This design was run with a modified .lib file in place of the original IHP SG13G2 PDK's. Gate delays, capacitances and power were changed (see the excerpt below), so these are not the results of the original IHP SG13G2. The PDK's .lef, .gds and wire RC files are unchanged.

[config.mk]
export PLATFORM = ihp-sg13g2
export DESIGN_NAME = micro_uart_arbiter
export DESIGN_NICKNAME = d
export VERILOG_FILES = /design/src/rtl/micro_uart_arbiter.sv
export SDC_FILE = /design/constraint.sdc
export NUM_CORES = 1
export LEC_CHECK = 0
export BUFFER_PORTS_ARGS = -buffer_cell sg13g2_buf_2
export CORE_ASPECT_RATIO = 1.2
export CORE_MARGIN = 25
export CORE_UTILIZATION = 29
export CTS_CLUSTER_SIZE = 7
export DETAILED_ROUTE_END_ITERATION = 7
export LIB_FILES = /design/modified/sg13g2_stdcell_typ_1p20V_25C.lib
export PLACE_DENSITY = 0.86
export SLEW_MARGIN = 40
export SYNTH_ARGS = -nofsm -noshare
export SYNTH_HDL_FRONTEND = slang
export SYNTH_SLANG_ARGS = --single-unit
[constraint.sdc]
create_clock -name clk -period 0.8 [get_ports clk]
set_input_delay 0.08 -clock clk [delete_from_list [all_inputs] [get_ports clk]]
set_output_delay 0.08 -clock clk [all_outputs]
set_load 0.03 [all_outputs]
[src/rtl/micro_uart_arbiter.sv]
// rtl/micro_uart_arbiter.sv - two-master round-robin OCP arbiter in front of the micro UART slave port
// Define MUART_ARB_TIMEOUT_EN to build the read-response watchdog.
module micro_uart_arbiter #(
  parameter int ADDR_WIDTH     = 12,
  parameter int DATA_WIDTH     = 32,
  parameter int BEN_WIDTH      = 4,
  parameter int TIMEOUT_CYCLES = 16
) (
  input  logic                  clk,
  input  logic                  nrst,
  input  logic [ADDR_WIDTH-1:0] i_M0Addr,
  input  logic [2:0]            i_M0Cmd,
  input  logic [DATA_WIDTH-1:0] i_M0Data,
  input  logic [BEN_WIDTH-1:0]  i_M0ByteEn,
  output logic                  o_M0SCmdAccept,
  output logic [DATA_WIDTH-1:0] o_M0SData,
  output logic [1:0]            o_M0SResp,
  input  logic [ADDR_WIDTH-1:0] i_M1Addr,
  input  logic [2:0]            i_M1Cmd,
  input  logic [DATA_WIDTH-1:0] i_M1Data,
  input  logic [BEN_WIDTH-1:0]  i_M1ByteEn,
  output logic                  o_M1SCmdAccept,
  output logic [DATA_WIDTH-1:0] o_M1SData,
  output logic [1:0]            o_M1SResp,
  output logic [ADDR_WIDTH-1:0] o_MAddr,
  output logic [2:0]            o_MCmd,
  output logic [DATA_WIDTH-1:0] o_MData,
  output logic [BEN_WIDTH-1:0]  o_MByteEn,
  input  logic                  i_SCmdAccept,
  input  logic [DATA_WIDTH-1:0] i_SData,
  input  logic [1:0]            i_SResp
);

  localparam logic [2:0] OCP_CMD_IDLE  = 3'b000;
  localparam logic [2:0] OCP_CMD_RD    = 3'b010;
  localparam logic [1:0] OCP_RESP_NULL = 2'b00;

  typedef enum logic [1:0] {S_IDLE, S_CMD, S_RESP} state_e;

  state_e                state_q, state_d;
  logic                  gnt_q, gnt_d;
  logic                  last_q, last_d;
  logic                  req0, req1;
  logic [ADDR_WIDTH-1:0] sel_addr;
  logic [2:0]            sel_cmd;
  logic [DATA_WIDTH-1:0] sel_data;
  logic [BEN_WIDTH-1:0]  sel_ben;
  logic                  acc;
  logic [1:0]            rsp;
  logic [DATA_WIDTH-1:0] rsp_data;

  assign req0     = (i_M0Cmd != OCP_CMD_IDLE);
  assign req1     = (i_M1Cmd != OCP_CMD_IDLE);
  assign sel_addr = gnt_q ? i_M1Addr   : i_M0Addr;
  assign sel_cmd  = gnt_q ? i_M1Cmd    : i_M0Cmd;
  assign sel_data = gnt_q ? i_M1Data   : i_M0Data;
  assign sel_ben  = gnt_q ? i_M1ByteEn : i_M0ByteEn;

`ifdef MUART_ARB_TIMEOUT_EN
  localparam logic [7:0] TIMEOUT_LAST = 8'(TIMEOUT_CYCLES - 1);
  localparam logic [1:0] OCP_RESP_ERR = 2'b11;

  logic [7:0] cnt_q, cnt_d;

  always_ff @(posedge clk or negedge nrst) begin
    if (!nrst) begin
      cnt_q <= '0;
    end else begin
      cnt_q <= cnt_d;
    end
  end
`else
  logic unused_timeout;
  assign unused_timeout = ^TIMEOUT_CYCLES;
`endif

  // Pointer resets to M1 so that M0 wins the first tie.
  always_ff @(posedge clk or negedge nrst) begin
    if (!nrst) begin
      state_q <= S_IDLE;
      gnt_q   <= 1'b0;
      last_q  <= 1'b1;
    end else begin
      state_q <= state_d;
      gnt_q   <= gnt_d;
      last_q  <= last_d;
    end
  end

  always_comb begin
    state_d   = state_q;
    gnt_d     = gnt_q;
    last_d    = last_q;
`ifdef MUART_ARB_TIMEOUT_EN
    cnt_d     = cnt_q;
`endif
    o_MAddr   = '0;
    o_MCmd    = OCP_CMD_IDLE;
    o_MData   = '0;
    o_MByteEn = '0;
    acc       = 1'b0;
    rsp       = OCP_RESP_NULL;
    rsp_data  = '0;
    unique case (state_q)
      S_IDLE: begin
        if (req0 || req1) begin
          gnt_d   = (req0 && req1) ? ~last_q : req1;
          last_d  = gnt_d;
          state_d = S_CMD;
        end
      end
      S_CMD: begin
        o_MAddr   = sel_addr;
        o_MCmd    = sel_cmd;
        o_MData   = sel_data;
        o_MByteEn = sel_ben;
        acc       = i_SCmdAccept;
        // Writes are posted; only reads wait for a response.
        if (i_SCmdAccept) begin
          if (sel_cmd == OCP_CMD_RD) begin
            state_d = S_RESP;
`ifdef MUART_ARB_TIMEOUT_EN
            cnt_d   = '0;
`endif
          end else begin
            state_d = S_IDLE;
          end
        end
      end
      S_RESP: begin
        if (i_SResp != OCP_RESP_NULL) begin
          rsp      = i_SResp;
          rsp_data = i_SData;
          state_d  = S_IDLE;
        end
`ifdef MUART_ARB_TIMEOUT_EN
        else if (cnt_q == TIMEOUT_LAST) begin
          rsp     = OCP_RESP_ERR;
          state_d = S_IDLE;
        end else begin
          cnt_d = cnt_q + 8'd1;
        end
`endif
      end
      default: state_d = S_IDLE;
    endcase
  end

  assign o_M0SCmdAccept = acc & ~gnt_q;
  assign o_M1SCmdAccept = acc & gnt_q;
  assign o_M0SResp      = gnt_q ? OCP_RESP_NULL : rsp;
  assign o_M1SResp      = gnt_q ? rsp : OCP_RESP_NULL;
  assign o_M0SData      = gnt_q ? '0 : rsp_data;
  assign o_M1SData      = gnt_q ? rsp_data : '0;

endmodule
[ihp-sg13g2_excerpts/config.mk]
# Some lines of ihp-sg13g2/config.mk
# A value set with ?= is a default, which the design's own settings replace.
export DONT_USE_CELLS += \
sg13g2_lgcp_1 \
sg13g2_sighold \
sg13g2_slgcp_1 \
sg13g2_dfrbp_2
export CORE_MARGIN ?= 17.5
export PLACE_DENSITY ?= 0.65
export MIN_ROUTING_LAYER    ?= Metal2
export MAX_ROUTING_LAYER    ?= Metal5
[ihp-sg13g2_excerpts/tech.lef]
# Some lines of ihp-sg13g2/lef/sg13g2_tech.lef
LAYER Metal2
  TYPE ROUTING ;
  DIRECTION VERTICAL ;
  PITCH 0.48 ;
  WIDTH 0.20 ;
END Metal2
LAYER Metal3
  TYPE ROUTING ;
  DIRECTION HORIZONTAL ;
  PITCH 0.42 ;
  WIDTH 0.20 ;
END Metal3
LAYER Metal4
  TYPE ROUTING ;
  DIRECTION VERTICAL ;
  PITCH 0.48 ;
  WIDTH 0.20 ;
END Metal4
LAYER Metal5
  TYPE ROUTING ;
  DIRECTION HORIZONTAL ;
  PITCH 0.42 ;
  WIDTH 0.20 ;
END Metal5
# Some lines of ihp-sg13g2/lef/sg13g2_stdcell.lef
SITE CoreSite
  CLASS CORE ;
  SIZE 0.48 BY 3.78 ;
END CoreSite
[ihp-sg13g2_excerpts/setRC.tcl]
# Some lines of ihp-sg13g2/setRC.tcl
# kohm/um and pF/um, for estimates until the routed wires are extracted.
set_layer_rc -layer Metal2 -resistance 2.53519E-03 -capacitance 1.69121E-04
set_layer_rc -layer Metal3 -resistance 1.54329E-03 -capacitance 1.82832E-04
set_layer_rc -layer Metal4 -resistance 6.31424E-04 -capacitance 1.66454E-04
set_layer_rc -layer Metal5 -resistance 6.84051E-04 -capacitance 8.57431E-05
set_wire_rc -signal -resistance 2.07259E-03 -capacitance 1.73072E-04
set_wire_rc -clock -resistance 2.48603E-03 -capacitance 1.44812E-04
[ihp-sg13g2_excerpts/modified/cells.lib]
/* modified .lib (not the original values) */
/* Excerpt of the modified library that the flow read. Cells: for some kinds of gate, the type with
   the most total area after synthesis of the first run. It also covers part of the worst setup path
   after layout of the first run. Delay tables are given for some arcs of that path, cut to the rows
   and columns near its slews and loads. Further tables are examples, with their first few index
   points only. Other cells, attributes and tables are omitted. */
/* /design/modified/sg13g2_stdcell_typ_1p20V_25C.lib (modified) */
library (sg13g2_stdcell_typ_1p20V_25C) {
  delay_model : table_lookup;
  capacitive_load_unit (1,pf);
  leakage_power_unit : "1pW";
  time_unit : "1ns";
  voltage_unit : "1V";
  input_threshold_pct_fall : 50;
  input_threshold_pct_rise : 50;
  nom_voltage : 1.2;
  output_threshold_pct_fall : 50;
  output_threshold_pct_rise : 50;
  slew_lower_threshold_pct_fall : 20;
  slew_lower_threshold_pct_rise : 20;
  slew_upper_threshold_pct_fall : 80;
  slew_upper_threshold_pct_rise : 80;
  power_lut_template (POWER_7x7ds1) {
    variable_1 : input_transition_time;
    variable_2 : total_output_net_capacitance;
  }
  lu_table_template (TIMING_DELAY_7x7ds1) {
    variable_1 : input_net_transition;
    variable_2 : total_output_net_capacitance;
  }
  cell (sg13g2_a21oi_1) {
    area : 9.072;
    cell_leakage_power : 153.399;
    pin (Y) {
      direction : "output";
      function : "!((A1*A2)+B1)";
      max_capacitance : 0.3;
      timing () {
        related_pin : "A1";
        timing_sense : negative_unate;
        timing_type : combinational;
        cell_rise (TIMING_DELAY_7x7ds1) {
          index_1 ("0.0186, 0.0966, 0.174");
          index_2 ("0.001, 0.0234, 0.039");
          values ( \
            "0.0501939, 0.191212, 0.287548", \
            "0.0777331, 0.225943, 0.322732", \
            "0.0928082, 0.255144, 0.353164" \
          );
        }
      }
      internal_power () {
        related_pin : "B1";
        rise_power (POWER_7x7ds1) {
          index_1 ("0.0186, 0.0966, 0.174");
          index_2 ("0.001, 0.0234");
          values ( \
            "0.00297645, 0.00357032", \
            "0.00289756, 0.00324001", \
            "0.00310195, 0.00313841" \
          );
        }
      }
    }
    pin (A1) {
      direction : "input";
      capacitance : 0.00289336;
      rise_capacitance : 0.00286648;
      fall_capacitance : 0.00292024;
    }
    pin (A2) {
      direction : "input";
      capacitance : 0.00292751;
      rise_capacitance : 0.00297199;
      fall_capacitance : 0.00288303;
    }
    pin (B1) {
      direction : "input";
      capacitance : 0.00276316;
      rise_capacitance : 0.00283085;
      fall_capacitance : 0.00269548;
    }
  }
  cell (sg13g2_and2_1) {
    area : 9.072;
    cell_leakage_power : 143.114;
    pin (X) {
      direction : "output";
      function : "(A*B)";
      max_capacitance : 0.3;
      timing () {
        related_pin : "A";
        timing_sense : positive_unate;
        timing_type : combinational;
        cell_rise (TIMING_DELAY_7x7ds1) {
          index_1 ("0.0186, 0.0966");
          index_2 ("0.001, 0.0234, 0.039");
          values ( \
            "0.0556899, 0.113469, 0.150179", \
            "0.0827292, 0.141326, 0.177972" \
          );
        }
      }
      internal_power () {
        related_pin : "B";
        rise_power (POWER_7x7ds1) {
          index_1 ("0.0186, 0.0966");
          index_2 ("0.001, 0.0234");
          values ( \
            "0.0152569, 0.0160427", \
            "0.0147755, 0.0154789" \
          );
        }
      }
    }
    pin (A) {
      direction : "input";
      capacitance : 0.00211032;
      rise_capacitance : 0.00211183;
      fall_capacitance : 0.00210881;
    }
    pin (B) {
      direction : "input";
      capacitance : 0.00210498;
      rise_capacitance : 0.00214928;
      fall_capacitance : 0.00206067;
    }
  }
  cell (sg13g2_buf_8) {
    area : 23.5872;
    cell_leakage_power : 720.398;
    pin (X) {
      direction : "output";
      function : "A";
      max_capacitance : 2.4;
      timing () {
        related_pin : "A";
        timing_sense : positive_unate;
        timing_type : combinational;
        cell_rise (TIMING_DELAY_7x7ds1) {
          index_1 ("0.0186, 0.0966");
          index_2 ("0.001, 0.1872, 0.312");
          values ( \
            "0.0569878, 0.131285, 0.17603", \
            "0.0955521, 0.171049, 0.215641" \
          );
        }
      }
    }
    pin (A) {
      direction : "input";
      capacitance : 0.0060817;
      rise_capacitance : 0.00618328;
      fall_capacitance : 0.00598013;
    }
  }
  cell (sg13g2_dfrbpq_1) {
    area : 48.9888;
    cell_leakage_power : 423.728;
    pin (Q) {
      direction : "output";
      function : "IQ";
      max_capacitance : 0.3;
    }
    pin (CLK) {
      direction : "input";
      capacitance : 0.00202187;
      rise_capacitance : 0.00216763;
      fall_capacitance : 0.00185181;
    }
    pin (D) {
      direction : "input";
      capacitance : 0.00103632;
      rise_capacitance : 0.00102896;
      fall_capacitance : 0.0010437;
    }
    pin (RESET_B) {
      direction : "input";
      capacitance : 0.00371326;
      rise_capacitance : 0.00372051;
      fall_capacitance : 0.00370722;
    }
    ff (IQ,IQN) {
      clear : "RESET_B'";
      clocked_on : "CLK";
      next_state : "D";
    }
  }
  cell (sg13g2_dfrbpq_2) {
    area : 50.8032;
    pin (Q) {
      direction : "output";
      function : "IQ";
      max_capacitance : 0.6;
      timing () {
        related_pin : "CLK";
        timing_sense : non_unate;
        timing_type : rising_edge;
        cell_fall (TIMING_DELAY_7x7ds1) {
          index_1 ("0.0186, 0.0966");
          index_2 ("0.001, 0.0468");
          values ( \
            "0.110085, 0.151252", \
            "0.134886, 0.176005" \
          );
        }
      }
    }
    pin (CLK) {
      direction : "input";
      capacitance : 0.00202871;
      rise_capacitance : 0.00217472;
      fall_capacitance : 0.00185837;
    }
    pin (D) {
      direction : "input";
      capacitance : 0.00103899;
      rise_capacitance : 0.00103173;
      fall_capacitance : 0.00104627;
    }
    pin (RESET_B) {
      direction : "input";
      capacitance : 0.00374543;
      rise_capacitance : 0.00375299;
      fall_capacitance : 0.00373913;
    }
    ff (IQ,IQN) {
      clear : "RESET_B'";
      clocked_on : "CLK";
      next_state : "D";
    }
  }
  cell (sg13g2_inv_1) {
    area : 5.4432;
    cell_leakage_power : 77.4939;
    pin (Y) {
      direction : "output";
      function : "!(A)";
      max_capacitance : 0.3;
      timing () {
        related_pin : "A";
        timing_sense : negative_unate;
        timing_type : combinational;
        cell_rise (TIMING_DELAY_7x7ds1) {
          index_1 ("0.0186, 0.0966");
          index_2 ("0.001, 0.0234, 0.039");
          values ( \
            "0.0160405, 0.0662196, 0.0999469", \
            "0.0310701, 0.0993556, 0.134427" \
          );
        }
      }
    }
    pin (A) {
      direction : "input";
      capacitance : 0.00206456;
      rise_capacitance : 0.00210182;
      fall_capacitance : 0.00202731;
    }
  }
  cell (sg13g2_mux2_1) {
    area : 18.144;
    cell_leakage_power : 189.681;
    pin (X) {
      direction : "output";
      function : "(!S*A0)+(S*A1)";
      max_capacitance : 0.3;
      timing () {
        related_pin : "A0";
        timing_sense : positive_unate;
        timing_type : combinational;
        cell_rise (TIMING_DELAY_7x7ds1) {
          index_1 ("0.0186, 0.0966");
          index_2 ("0.001, 0.0234, 0.039");
          values ( \
            "0.0637652, 0.120764, 0.156591", \
            "0.0924288, 0.149696, 0.185601" \
          );
        }
      }
    }
    pin (A0) {
      direction : "input";
      capacitance : 0.00261372;
      rise_capacitance : 0.00265363;
      fall_capacitance : 0.0025738;
    }
    pin (A1) {
      direction : "input";
      capacitance : 0.00271153;
      rise_capacitance : 0.00275129;
      fall_capacitance : 0.00267178;
    }
    pin (S) {
      direction : "input";
      capacitance : 0.00474729;
      rise_capacitance : 0.00479079;
      fall_capacitance : 0.00470379;
    }
  }
  cell (sg13g2_nand2_1) {
    area : 7.2576;
    cell_leakage_power : 120.243;
    pin (Y) {
      direction : "output";
      function : "!(A*B)";
      max_capacitance : 0.3;
      internal_power () {
        related_pin : "B";
        rise_power (POWER_7x7ds1) {
          index_1 ("0.0186, 0.0966");
          index_2 ("0.001, 0.0234, 0.039");
          values ( \
            "0.00210997, 0.00226955, 0.00224286", \
            "0.00194495, 0.00212231, 0.00212793" \
          );
        }
      }
    }
    pin (A) {
      direction : "input";
      capacitance : 0.00196243;
      rise_capacitance : 0.0019908;
      fall_capacitance : 0.00193407;
    }
    pin (B) {
      direction : "input";
      capacitance : 0.00202512;
      rise_capacitance : 0.0021053;
      fall_capacitance : 0.00194494;
    }
  }
  cell (sg13g2_nand2b_2) {
    area : 14.5152;
    pin (Y) {
      direction : "output";
      function : "!(!A_N*B)";
      max_capacitance : 0.6;
      timing () {
        related_pin : "A_N";
        timing_sense : positive_unate;
        timing_type : combinational;
        cell_fall (TIMING_DELAY_7x7ds1) {
          index_1 ("0.0186, 0.0966");
          index_2 ("0.001, 0.0468");
          values ( \
            "0.0791608, 0.176939", \
            "0.115044, 0.213033" \
          );
        }
      }
    }
    pin (A_N) {
      direction : "input";
      capacitance : 0.00149578;
      rise_capacitance : 0.00151782;
      fall_capacitance : 0.00147375;
    }
    pin (B) {
      direction : "input";
      capacitance : 0.00381865;
      rise_capacitance : 0.0038817;
      fall_capacitance : 0.0037556;
    }
  }
  cell (sg13g2_nor2_1) {
    area : 7.2576;
    cell_leakage_power : 90.3866;
    pin (Y) {
      direction : "output";
      function : "!(A+B)";
      max_capacitance : 0.3;
    }
    pin (A) {
      direction : "input";
      capacitance : 0.00203726;
      rise_capacitance : 0.00201816;
      fall_capacitance : 0.00205635;
    }
    pin (B) {
      direction : "input";
      capacitance : 0.00195577;
      rise_capacitance : 0.00200516;
      fall_capacitance : 0.00190638;
    }
  }
  cell (sg13g2_nor3_2) {
    area : 16.3296;
    pin (Y) {
      direction : "output";
      function : "!(A+B+C)";
      max_capacitance : 0.6;
      timing () {
        related_pin : "C";
        timing_sense : negative_unate;
        timing_type : combinational;
        cell_rise (TIMING_DELAY_7x7ds1) {
          index_1 ("0.0186, 0.0966, 0.174");
          index_2 ("0.001, 0.0468, 0.078");
          values ( \
            "0.0458349, 0.250991, 0.386851", \
            "0.0688321, 0.280011, 0.416581", \
            "0.0829532, 0.310314, 0.446828" \
          );
        }
      }
    }
    pin (A) {
      direction : "input";
      capacitance : 0.00385899;
      rise_capacitance : 0.00381492;
      fall_capacitance : 0.00390306;
    }
    pin (B) {
      direction : "input";
      capacitance : 0.00385371;
      rise_capacitance : 0.0038526;
      fall_capacitance : 0.0038548;
    }
    pin (C) {
      direction : "input";
      capacitance : 0.00373314;
      rise_capacitance : 0.00384791;
      fall_capacitance : 0.00361836;
    }
  }
  cell (sg13g2_o21ai_1) {
    area : 9.072;
    cell_leakage_power : 132.972;
    pin (Y) {
      direction : "output";
      function : "!((A1+A2)*B1)";
      max_capacitance : 0.3;
      timing () {
        related_pin : "A1";
        timing_sense : negative_unate;
        timing_type : combinational;
        cell_rise (TIMING_DELAY_7x7ds1) {
          index_1 ("0.0186, 0.0966, 0.174");
          index_2 ("0.001, 0.0234, 0.039");
          values ( \
            "0.0748625, 0.250462, 0.370702", \
            "0.10679, 0.286756, 0.407313", \
            "0.12755, 0.317817, 0.438815" \
          );
        }
      }
    }
    pin (A1) {
      direction : "input";
      capacitance : 0.00279839;
      rise_capacitance : 0.00287527;
      fall_capacitance : 0.0027215;
    }
    pin (A2) {
      direction : "input";
      capacitance : 0.0027727;
      rise_capacitance : 0.00292786;
      fall_capacitance : 0.00261754;
    }
    pin (B1) {
      direction : "input";
      capacitance : 0.00266399;
      rise_capacitance : 0.00273868;
      fall_capacitance : 0.0025893;
    }
  }
  cell (sg13g2_or3_1) {
    area : 12.7008;
    cell_leakage_power : 181.665;
    pin (X) {
      direction : "output";
      function : "(A+B+C)";
      max_capacitance : 0.3;
      timing () {
        related_pin : "A";
        timing_sense : positive_unate;
        timing_type : combinational;
        cell_rise (TIMING_DELAY_7x7ds1) {
          index_1 ("0.0186, 0.0966, 0.174");
          index_2 ("0.001, 0.0234, 0.039");
          values ( \
            "0.0484173, 0.0991478, 0.13193", \
            "0.0790815, 0.130108, 0.16286", \
            "0.0999292, 0.151774, 0.184499" \
          );
        }
      }
    }
    pin (A) {
      direction : "input";
      capacitance : 0.00210133;
      rise_capacitance : 0.0021099;
      fall_capacitance : 0.00209276;
    }
    pin (B) {
      direction : "input";
      capacitance : 0.00204738;
      rise_capacitance : 0.00207715;
      fall_capacitance : 0.00201761;
    }
    pin (C) {
      direction : "input";
      capacitance : 0.00194649;
      rise_capacitance : 0.00202451;
      fall_capacitance : 0.00186849;
    }
  }
}
Results with the modified .lib:
== The excerpt's cells in the synthesized netlist of the first run ==
{| class="wikitable"
|+ Cells by type
! cell !! number !! total area (µm²)
|-
| nand2_1 || 101 || 733.0
|-
| and2_1 || 68 || 616.9
|-
| a21oi_1 || 51 || 462.7
|-
| dfrbpq_1 || 4 || 196.0
|-
| buf_8 || 6 || 141.5
|-
| nor2_1 || 7 || 50.8
|-
| mux2_1 || 2 || 36.3
|-
| nor3_2 || 2 || 32.7
|-
| nand2b_2 || 1 || 14.5
|-
| or3_1 || 1 || 12.7
|-
| o21ai_1 || 1 || 9.1
|-
| inv_1 || 1 || 5.4
|-
| other types (10) || 30 || 257.6
|-
| total || 275 || 2,569.2
|}

== Cell delays on the worst setup path of the routed design of the first run ==
With extracted wires. A load is pins plus wire; the timer also models wire resistance, so a delay can differ from the table's value at that load.

* Path type: flip-flop to output port
* Clock arrival at the launching flip-flop: 0.1585 ns

{| class="wikitable"
|+ Arc by arc
! cell !! arc !! edge in and out !! wire delay to the input (ns) !! input transition (ns) !! fanout !! output load (pF) !! cell delay (ns)
|-
| dfrbpq_2 || CLK -> Q || rise -> fall || 0.0000 || 0.0307 || 3 || 0.0101 || 0.1220
|-
| nand2b_2 || A_N -> Y || fall -> fall || 0.0001 || 0.0192 || 3 || 0.0154 || 0.1102
|-
| nor3_2 || C -> Y || fall -> rise || 0.0002 || 0.0598 || 3 || 0.0183 || 0.1366
|-
| buf_2 || A -> X || rise -> rise || 0.0002 || 0.1464 || 3 || 0.0210 || 0.1433
|-
| buf_2 || A -> X || rise -> rise || 0.0002 || 0.0573 || 2 || 0.0127 || 0.0945
|-
| and2_1 || A -> X || rise -> rise || 0.0001 || 0.0384 || 1 || 0.0152 || 0.0991
|-
| buf_8 || A -> X || rise -> rise || 0.0003 || 0.0608 || 1 || 0.0438 || 0.0945
|}

* Arrival: 0.9615 ns
* Required time: 0.7200 ns
* Slack: -0.2415 ns

Results with the modified .lib:
==> flow_metrics.env, run 1 <==
export IMPL_drc=0
export IMPL_drv_slew=0
export IMPL_vias=3904
export IMPL_antenna_diode_count=0
export IMPL_num_io_pins=260
export IMPL_arrival_ns=0.96
export IMPL_max_vdd_ir_drop_uv=23400
export IMPL_cts_buffers=3
export IMPL_syn_nets=414
export IMPL_slew_headroom_pct=92.0
export IMPL_rsz0062_at_grt="yes"
export IMPL_insertion_delay_ns=0.16
export IMPL_cap_violations=0
export IMPL_gp_congestion=0.645
export IMPL_grt_overflow=0
export IMPL_num_rows=26
export IMPL_rr_startpoint="gnt_q$_DFFE_PN0P_"
export IMPL_end_kind="output port"
export IMPL_p_per_area_mw_per_mm2=1070
export IMPL_layout_nets=726
export IMPL_ant_nets=0
export IMPL_drive_above_1_share_pct=65.8
export IMPL_syn_avg_cell_area_um2=9.34
export IMPL_fmax_mhz=960
export IMPL_dp_hpwl_um=14400
export IMPL_finalSetupViolCount=122
export IMPL_setup_slack_ns=-0.241
export IMPL_r2r_end="state_q[1]$_DFFE_PN0P_"
export IMPL_antenna_found_initial=0
export IMPL_cts_root_buf="buf_4"
export IMPL_final_cell_mix="buf_2 (151), buf_8 (142), nand2_1 (98)"
export IMPL_wl_per_cell_um=47.1
export IMPL_grt_pass1_vias=3371
export IMPL_worstMarginPinSlew_ns=0.201
export IMPL_worst_clock_skew_ns=0.00551
export IMPL_final_area_mm2=0.00819
export IMPL_core_area_mm2=0.00840
export IMPL_routed_wirelength_um=27600
export IMPL_slowest_stage="nor3_2"
export IMPL_whs_ns=0.0785
export IMPL_worst_path_most_repeated_cell="buf_2"
export IMPL_netlist_area_leader_share_pct=28.5
export IMPL_clockBufferDepth=2
export IMPL_r2r_cells=6
export IMPL_grtUsageTotal_pct=14.9
export IMPL_yosysSeqAreaShare_pct=7.63
export IMPL_die_w_um=136
export IMPL_slowest_delay_ns=0.14
export IMPL_cts_tree="built"
export IMPL_fin_crit_ns=1.04
export IMPL_hold_path_class="in -> async"
export IMPL_synth_area_mm2=0.00257
export IMPL_tapCellCount=0
export IMPL_synth_seq_cells=4
export IMPL_syn_to_final_growth_pct=219
export IMPL_start_util_pct=30.6
export IMPL_postCtsHoldBufs=0
export IMPL_path_class="reg -> out"
export IMPL_dieHeight_um=153
export IMPL_port_buffers=259
export IMPL_drv_fanout=0
export IMPL_start_kind="register"
export IMPL_grt_pass1_wl_um=32200
export IMPL_synthFlopType="dfrbpq_1"
export IMPL_ys_types=22
export IMPL_final_common_cell="buf_2"
export IMPL_htreeDepth=1
export IMPL_r2r_slack_ns=-0.16
export IMPL_period_share_pct=130
export IMPL_place_area_mm2=0.00505
export IMPL_status="finished with violations"
export IMPL_path_max_fanout=3
export IMPL_crit_required_ns=0.72
export IMPL_clk_pin_slew_ns=0.03
export IMPL_violations="negative setup slack"
export IMPL_viasPerCell=6.67
export IMPL_drtPass1Iterations=7
export IMPL_grt_max_degree=9
export IMPL_clock_sinks=4
export IMPL_hold_viol=0
export IMPL_drt_iter0_markers=602
export IMPL_crit_chain="nand2b_2 -> nor3_2 -> buf_2 -> buf_2 -> and2_1 -> buf_8"
export IMPL_yosysWarnings=1
export IMPL_dieArea_mm2=0.0208
export IMPL_synth_area_top_cells="nand2_1 (29%), and2_1 (24%), a21oi_1 (18%), dfrbpq_1 (7.6%), buf_8 (5.5%)"
export IMPL_p_leak_uw=0.211
export IMPL_syn_inst=275
export IMPL_synth_top_area_cell="nand2_1"
-- synth_stat cells, drive strengths merged, types with 2 or more instances --
| cell | count |
|---|---|
| nor3 | 4 |
| nor2b | 3 |
| dfrbpq | 4 |
| nand3b | 2 |
| nor2 | 7 |
| nand2 | 101 |
| mux2 | 2 |
| a21oi | 51 |
| buf | 23 |
| nand2b | 3 |
| and2 | 68 |
-- report_power, final --
group / switching, uW / internal [uW]
sequential: 41.6 / 550
combinational: 3180 / 4750
clock: 54.4 / 182
total: 3280 / 5480
-- layer usage --
| metal | up-vias | part of all wire (%) | wire length [um] | track usage [%] |
|---|---|---|---|---|
| Metal5 | - | 0.083 | 23 | 0 |
| Metal4 | 10 | 15 | 4190 | 2.31 |
| Metal3 | 455 | 38 | 10300 | 19.9 |
| Metal2 | 1941 | 47 | 13000 | 39.5 |
| Metal1 | 1498 | - | - | - |
-- worst max-delay path, delay by kind of cell, from the launching register on --
family,cells,cell delay [ns]
buffers and inverters,3,0.32
DFF,1,0.12
and+or+nand+nor,3,0.35
-- sequential cells by signal, indices dropped and copies added, names as in the netlist --
register / count
gnt_q: 1
last_q: 1
state_q: 2
-- metrics by stage --
stage	setup slack [ns]	setup TNS (ns)	power (uW)	std cells	util (%)
final	-0.241	-19.72	8760	585	97.6
after global routing	-0.284	-24.47	8980	585	97.6
after detailed placement	-0.0777	-1.22	4370	562	60.2
after CTS	-0.126	-10.72	7350	580	91.4
after global placement	-0.0257	-0.311	4300	562	60.2
after floorplan	0.0646	0	2660	275	-
-- worst max path at each step --
stage / startpoint / to / slack (ns) / cells past startpoint
after floorplan: state_q[1]$_DFFE_PN0P_ / o_MAddr[0] / 0.06 / 4
after global placement: state_q[0]$_DFFE_PN0P_ / o_MData[11] / -0.03 / 6
after detailed placement: state_q[0]$_DFFE_PN0P_ / o_MData[7] / -0.08 / 6
after CTS: state_q[0]$_DFFE_PN0P_ / o_M1SData[31] / -0.13 / 6
after global routing: state_q[0]$_DFFE_PN0P_ / o_M0SData[11] / -0.28 / 6
final: state_q[0]$_DFFE_PN0P_ / o_M0SData[3] / -0.24 / 6
-- cell families (layout without fill, tap and decap cells) --
| family | count (synthesis) | count (layout) | synth area share, % |
|---|---|---|---|
| and+or+nand+nor | 191 | 191 | 61.1 |
| AOI/OAI and AO/OA | 54 | 54 | 19.3 |
| buffers and inverters | 24 | 334 | 10.6 |
| DFF | 4 | 4 | 7.63 |
| muxes | 2 | 2 | 1.41 |
-- what timing repair did --
action	in CTS	in global routing
setup buffers	15	8
setup endpoints to repair	119	122
resized for setup	340	65
pin swaps	63	9
-- final cells by class --
class                           count  area [um2]
Sequential cell                     4         198
Clock buffer                        3        43.5
Timing Repair Buffer              330        5530
Fill cell                          75         203
Multi-Input combinational cell    247        2420
Inverter                            1        7.26
Note: power is estimated with default switching activity, not from simulation.
==> run 2, diff against run 1 <==
--- a/config.mk
+++ b/config.mk
@@ -6,8 +6,7 @@
 export NUM_CORES = 1
 export LEC_CHECK = 0
 export BUFFER_PORTS_ARGS = -buffer_cell sg13g2_buf_2
-export CORE_ASPECT_RATIO = 1.2
-export CORE_MARGIN = 25
+export CORE_ASPECT_RATIO = 2
 export CORE_UTILIZATION = 29
 export CTS_CLUSTER_SIZE = 7
 export DETAILED_ROUTE_END_ITERATION = 7
Results with the modified .lib:
==> run 2 against run 1 <==
- the flow now stops in global routing (5_1_grt)
- area after synthesis unchanged
- synthesized cell count unchanged
==> flow_metrics.env, run 2 <==
export IMPL_status="stopped before the end"
export IMPL_stop_stage="global routing (5_1_grt)"
export IMPL_error="[ERROR DPL-0038] Utilization greater than 100%, impossible to legalize"
export IMPL_worstEndpointGrtRepair="o_M1SData[7]"
export IMPL_syn_nets=414
export IMPL_synth_seq_cells=4
export IMPL_synth_top_area_cell="nand2_1"
export IMPL_synth_commonest_cells="nand2_1 (101), and2_1 (68), a21oi_1 (51)"
export IMPL_postCtsHoldBufs=0
export IMPL_synthFlopType="dfrbpq_1"
export IMPL_ys_types=22
export IMPL_port_buffers=259
export IMPL_die_w_um=102
export IMPL_clock_sinks=4
export IMPL_dieHeight_um=168
export IMPL_num_io_pins=260
export IMPL_cts_root_buf="buf_4"
export IMPL_dp_hpwl_um=12800
export IMPL_grt_max_degree=9
export IMPL_htreeDepth=1
export IMPL_syn_avg_cell_area_um2=9.34
export IMPL_num_rows=34
export IMPL_worstEndpointType="output port"
export IMPL_syn_inst=275
export IMPL_netlist_area_leader_share_pct=28.5
export IMPL_start_util_pct=30.2
export IMPL_cts_buffers=3
export IMPL_synth_area_top_cells="nand2_1 (29%), and2_1 (24%), a21oi_1 (18%), dfrbpq_1 (7.6%), buf_8 (5.5%)"
export IMPL_yosysWarnings=1
export IMPL_clockBufferDepth=2
export IMPL_yosysSeqAreaShare_pct=7.63
export IMPL_gp_congestion=0.656
export IMPL_synth_most_common_cell="nand2_1"
export IMPL_synth_area_mm2=0.00257
## run 2: cell counts after synthesis
Identical to the previous run, type by type.
## run 2: cell families after synthesis
group | Yosys count | share of synthesized area, %
multiplexers | 2 | 1.41
buffers and inverters | 24 | 10.6
AO/OA/AOI/OAI | 54 | 19.3
flip-flops | 4 | 7.63
AND/OR/NAND/NOR | 191 | 61.1
## run 2: timing repair
action                                  4_1_cts
pin swaps                                    41
endpoints found under the setup margin      120
setup buffers                                13
gates resized for setup                     322
## run 2: through the flow
stage / cells / utilization [%] / TNS [ns] / setup WS (ns) / instance area (um2)
2_1_floorplan: 275 / - / 0 / 0.0646 / 2570
3_3_place_gp: 568 / 59.9 / -0.523 / -0.0414 / 5100
3_5_place_dp: 568 / 59.9 / -2.03 / -0.0875 / 5100
4_1_cts: 582 / 88.4 / -12.71 / -0.141 / 7530
==> run 3, diff against run 2 <==
--- a/config.mk
+++ b/config.mk
@@ -6,12 +6,11 @@
 export NUM_CORES = 1
 export LEC_CHECK = 0
 export BUFFER_PORTS_ARGS = -buffer_cell sg13g2_buf_2
-export CORE_ASPECT_RATIO = 2
-export CORE_UTILIZATION = 29
-export CTS_CLUSTER_SIZE = 7
+export CORE_AREA = 18 18 109 112
 export DETAILED_ROUTE_END_ITERATION = 7
+export DIE_AREA = 0 0 127 130
 export LIB_FILES = /design/modified/sg13g2_stdcell_typ_1p20V_25C.lib
-export PLACE_DENSITY = 0.86
+export PLACE_DENSITY_LB_ADDON = 0.15
 export SLEW_MARGIN = 40
 export SYNTH_ARGS = -nofsm -noshare
 export SYNTH_HDL_FRONTEND = slang
==> constraint.sdc (replaced) <==
create_clock -name clk -period 1 [get_ports clk]
set_input_delay 0.1 -clock clk [delete_from_list [all_inputs] [get_ports clk]]
set_output_delay 0.1 -clock clk [all_outputs]
set_load 0.03 [all_outputs]
Results with the modified .lib:
==> run 3 against run 2 <==
- the flow now finishes, with violations (negative setup slack)
==> flow_metrics.env, run 3 (synthesis gave the netlist of run 1 again) <==
export IMPL_cts_root_buf="buf_4"
export IMPL_drive_above_1_share_pct=60.4
export IMPL_max_vdd_ir_drop_uv=25800
export IMPL_num_rows=24
export IMPL_clock_sinks=4
export IMPL_final_cell_mix="buf_2 (200), nand2_1 (96), buf_8 (78)"
export IMPL_crit_chain="nand2b_2 -> nor3_2 -> buf_2 -> buf_1 -> and2_1 -> buf_2"
export IMPL_viasPerCell=5.56
export IMPL_drv_fanout=0
export IMPL_clockBufferDepth=2
export IMPL_setup_slack_ns=-0.0498
export IMPL_grt_pass1_vias=2656
export IMPL_core_area_mm2=0.00823
export IMPL_tapCellCount=0
export IMPL_routed_wirelength_um=18300
export IMPL_arrival_ns=0.95
export IMPL_num_io_pins=260
export IMPL_end_kind="output port"
export IMPL_cts_buffers=3
export IMPL_worst_clock_skew_ns=0.000100
export IMPL_post_place_ws_ns=0.140
export IMPL_largest_reg_flops=2
export IMPL_start_kind="register"
export IMPL_crit_buf_inv=3
export IMPL_gp_congestion=0.602
export IMPL_top_register="state_q"
export IMPL_clk_pin_slew_ns=0.03
export IMPL_fmax_mhz=953
export IMPL_slowest_delay_ns=0.13
export IMPL_wl_per_cell_um=32.1
export IMPL_period_share_pct=105
export IMPL_ant_nets=0
export IMPL_hold_viol=0
export IMPL_status="finished with violations"
export IMPL_path_class="reg -> out"
export IMPL_p_leak_uw=0.221
export IMPL_fin_crit_ns=1.05
export IMPL_p_per_area_mw_per_mm2=795
export IMPL_worstMarginPinSlew_ns=0.133
export IMPL_final_common_cell="buf_2"
export IMPL_dieArea_mm2=0.0165
export IMPL_slew_headroom_pct=94.7
export IMPL_grt_overflow=0
export IMPL_syn_to_final_growth_pct=160
export IMPL_crit_family="buffers and inverters"
export IMPL_grtUsageTotal_pct=10.6
export IMPL_rsz0062_at_grt="yes"
export IMPL_die_w_um=127
export IMPL_layout_nets=712
export IMPL_grt_pass1_wl_um=19500
export IMPL_crit_required_ns=0.90
export IMPL_violations="negative setup slack"
export IMPL_grt_max_degree=9
export IMPL_cts_tree="built"
export IMPL_postCtsHoldBufs=0
export IMPL_finalSetupViolCount=32
export IMPL_vias=3174
export IMPL_drv_slew=0
export IMPL_drtPass1Iterations=4
export IMPL_dp_hpwl_um=12400
export IMPL_drt_metal2_wl_um=9030
export IMPL_slowest_stage="dfrbpq_2"
export IMPL_port_buffers=259
export IMPL_path_max_fanout=6
export IMPL_insertion_delay_ns=0.15
export IMPL_cap_violations=0
export IMPL_antenna_found_initial=0
export IMPL_antenna_diode_count=0
export IMPL_dr_wl_metal4_um=1500
export IMPL_drc=0
export IMPL_dieHeight_um=130
export IMPL_final_core_util_pct=81.3
export IMPL_htreeDepth=1
export IMPL_start_util_pct=31.2
export IMPL_hold_path_class="in -> async"
export IMPL_wl_metal3_um=7800
export IMPL_drt_iter0_markers=291
export IMPL_top_regs="state_q (2), gnt_q (1), last_q (1)"
export IMPL_worst_path_most_repeated_cell="buf_2"
## run 3: layer usage
| layer | vias to the layer above | share of wire (%) | GRT usage (%) |
|---|---|---|---|
| Metal1 | 1468 | - | - |
| Metal2 | 1506 | 49 | 25.2 |
| Metal3 | 200 | 43 | 17.8 |
| Metal4 | 0 | 8.2 | 0 |
| Metal5 | - | 0 | 0 |
## run 3: timing repair
item / 4_1_cts / 5_1_grt
pin swaps: 0 / 28
setup buffers: 5 / 5
endpoints found under the setup margin: 41 / 113
gates resized for setup: 17 / 211
## run 3: layout make-up
| class | count | area [um2] |
|---|---|---|
| inverters | 1 | 5.44 |
| flip-flops and latches | 4 | 198 |
| clock buffers | 3 | 43.5 |
| repair buffers | 316 | 4130 |
| multi-input cells | 247 | 2310 |
| fillers | 320 | 1540 |
## run 3: final timing paths
kind	endpoint	cells past startpoint	start	slack [ns]
max in group asynchronous	state_q[1]$_DFFE_PN0P_	1	nrst	0.89
min in group clk	state_q[0]$_DFFE_PN0P_	3	i_M0Cmd[1]	0.14
min	state_q[0]$_DFFE_PN0P_	1	nrst	0.1
max reg2reg	state_q[1]$_DFFE_PN0P_	5	gnt_q$_DFFE_PN0P_	0.25
max	o_M0SData[2]	6	state_q[0]$_DFFE_PN0P_	-0.05
min reg2reg	last_q$_DFFE_PN1P_	1	last_q$_DFFE_PN1P_	0.23
## run 3: metrics by stage
stage / hold slack (ns) / total power [uW] / instance area, um2 / instances / TNS [ns]
floorplan: 0.164 / 2130 / 2570 / 275 / 0
global placement: 0.219 / 3380 / 5030 / 558 / 0
detailed placement: 0.221 / 3420 / 5030 / 558 / 0
CTS: 0.0974 / 3670 / 5200 / 566 / 0
global route: 0.104 / 5540 / 6690 / 571 / -2.84
finish: 0.0968 / 5320 / 6690 / 571 / -0.512
## run 3: report_power, final
group	internal (uW)	total, uW	switching (uW)
registers	440	465	25.6
logic	2640	4670	2040
clock network	145	179	33.5
==> run 4, diff against run 3 <==
--- a/config.mk
+++ b/config.mk
@@ -6,9 +6,10 @@
 export NUM_CORES = 1
 export LEC_CHECK = 0
 export BUFFER_PORTS_ARGS = -buffer_cell sg13g2_buf_2
-export CORE_AREA = 18 18 109 112
+export CELL_PAD_IN_SITES_DETAIL_PLACEMENT = 0
+export CELL_PAD_IN_SITES_GLOBAL_PLACEMENT = 1
+export CORE_UTILIZATION = 18
 export DETAILED_ROUTE_END_ITERATION = 7
-export DIE_AREA = 0 0 127 130
 export LIB_FILES = /design/modified/sg13g2_stdcell_typ_1p20V_25C.lib
 export PLACE_DENSITY_LB_ADDON = 0.15
 export SLEW_MARGIN = 40
Results with the modified .lib:
==> run 4 against run 3 <==
- the flow still finishes with violations (negative setup slack)
- final area fell by 3.9%
- largest power group unchanged
- sequential share of layout area rose by 0.12 points
- critical endpoint is now o_M0SData[25]
- critical path depth did not move
- power fell by 16%
- highest routed layer unchanged
- hold slack barely moved
- clock skew rose by 0.0011 ns
- global-route usage fell by 3.0 points
- utilization fell by 35 points
==> flow_metrics.env, run 4 (synthesis gave the netlist of run 1 again) <==
export IMPL_setup_slack_ns=-0.0117
export IMPL_dieArea_mm2=0.0239
export IMPL_arrival_ns=0.91
export IMPL_viasPerCell=4.70
export IMPL_grt_pass1_vias=2794
export IMPL_drc=0
export IMPL_slowest_delay_ns=0.14
export IMPL_insertion_delay_ns=0.15
export IMPL_drive_above_1_share_pct=56.7
export IMPL_path_max_fanout=8
export IMPL_crit_family="simple AND/OR/NAND/NOR gates"
export IMPL_clockBufferDepth=2
export IMPL_dp_hpwl_um=12800
export IMPL_num_io_pins=260
export IMPL_post_place_ws_ns=0.0444
export IMPL_start_kind="register"
export IMPL_grtUsageTotal_pct=7.63
export IMPL_placedCellCount=554
export IMPL_core_area_mm2=0.0139
export IMPL_whs_ns=0.0963
export IMPL_end_kind="output port"
export IMPL_clock_sinks=4
export IMPL_slowest_stage="nor3_2"
export IMPL_crit_chain="nand2b_2 -> nor3_2 -> buf_2 -> buf_8 -> and2_1 -> buf_8"
export IMPL_drv_slew=0
export IMPL_max_vdd_ir_drop_uv=12000
export IMPL_final_cell_mix="buf_2 (209), nand2_1 (101), buf_8 (74)"
export IMPL_pwr_share_seq_pct=10.7
export IMPL_routed_wirelength_um=15100
export IMPL_worstMarginPinSlew_ns=0.147
export IMPL_vias=2670
export IMPL_dieHeight_um=154
export IMPL_grt_pass1_wl_um=20600
export IMPL_p_leak_uw=0.621
export IMPL_cts_tree="built"
export IMPL_p_clk_share_pct=4.0
export IMPL_final_common_cell="buf_2"
export IMPL_swShare_pct=41.2
export IMPL_htreeDepth=1
export IMPL_cap_violations=0
export IMPL_worst_path_most_repeated_cell="buf_8"
export IMPL_antenna_diode_count=0
export IMPL_period_share_pct=101
export IMPL_tapCellCount=0
export IMPL_worst_clock_skew_ns=0.00117
export IMPL_wl_per_cell_um=26.6
export IMPL_p_total_uw=4440
export IMPL_die_w_um=154
export IMPL_syn_to_final_growth_pct=150
export IMPL_final_core_util_pct=46.1
export IMPL_drt_iter0_markers=76
export IMPL_crit_required_ns=0.90
export IMPL_fmax_mhz=988
export IMPL_top_register="state_q"
export IMPL_hold_path_class="in -> async"
export IMPL_p_switching_uw=1830
export IMPL_clk_pin_slew_ns=0.03
export IMPL_finalSetupViolCount=1
export IMPL_slew_headroom_pct=94.1
export IMPL_cts_root_buf="buf_4"
export IMPL_layout_nets=709
export IMPL_rsz0062_at_grt="yes"
export IMPL_gp_congestion=0.594
export IMPL_start_util_pct=18.4
export IMPL_largest_reg_flops=2
export IMPL_hold_viol=0
export IMPL_grt_max_degree=9
export IMPL_drv_fanout=0
export IMPL_grt_overflow=0
export IMPL_crit_buf_inv=3
export IMPL_cts_buffers=3
export IMPL_drtPass1Iterations=4
export IMPL_top_regs="state_q (2), gnt_q (1), last_q (1)"
export IMPL_final_cells=568
export IMPL_num_rows=31
export IMPL_violations="negative setup slack"
export IMPL_pwr_share_comb_pct=85.2
export IMPL_port_buffers=259
export IMPL_path_class="reg -> out"
export IMPL_cellInternalPower_uw=2610
export IMPL_p_per_area_mw_per_mm2=691
export IMPL_status="finished with violations"
export IMPL_antenna_found_initial=0
export IMPL_fin_crit_ns=1.01
export IMPL_ant_nets=0
[run 4: final cells by class]
class                   instances  area (um2)
fillers                       909        7520
inverters                       1        7.26
flip-flops and latches          4         198
repair buffers                313        3980
clock buffers                   3        43.5
multi-input cells             247        2200
[run 4: worst register-to-register path, stage delays in order, from the launching register on]
cell and delay, ns:
dfrbpq_2 0.14, buf_1 0.13, nand2b_1 0.13, o21ai_1 0.11, a21o_1 0.12
[run 4: layer usage]
layer | GRT usage [%] | routed length, um | vias up
Metal3 | 12.0 | 6410 | 8
Metal1 | - | - | 1461
Metal4 | 0 | 80 | 0
Metal5 | 0 | 0 | -
Metal2 | 19.4 | 8620 | 1201
[run 4: through the flow]
stage	TNS [ns]	instance area, um2
6_report	-0.0117	6430
5_1_grt	-2.16	6430
4_1_cts	-0.412	5410
3_5_place_dp	0	4970
3_3_place_gp	0	4970
2_1_floorplan	0	2570
[run 4: worst paths after layout]
path,startpoint,endpoint,slack (ns),cells after the start
setup / recovery,state_q[0]$_DFFE_PN0P_,o_M0SData[25],-0.01,6
hold / removal,nrst,last_q$_DFFE_PN1P_,0.1,1
setup reg to reg,gnt_q$_DFFE_PN0P_,state_q[1]$_DFFE_PN0P_,0.30,4
hold reg to reg,last_q$_DFFE_PN1P_,gnt_q$_DFFE_PN0P_,0.22,2
max in group asynchronous,nrst,state_q[0]$_DFFE_PN0P_,0.89,1
min in group clk,i_M0Cmd[1],state_q[0]$_DFFE_PN0P_,0.14,3
[run 4: timing repair]
action	in CTS	in global routing
hold buffers	0	0
endpoints found under the setup margin	100	105
setup buffers	6	7
pin swaps	10	36
resized for setup	57	148
[run 4: power groups by stage]
stage / registers (uW) / logic (uW) / clock network [uW]
after floorplan: 454 / 1670 / 0
after global placement: 478 / 2910 / 0
after detailed placement: 481 / 2900 / 0
after CTS: 485 / 3050 / 182
after global routing: 487 / 4030 / 199
final: 477 / 3790 / 180
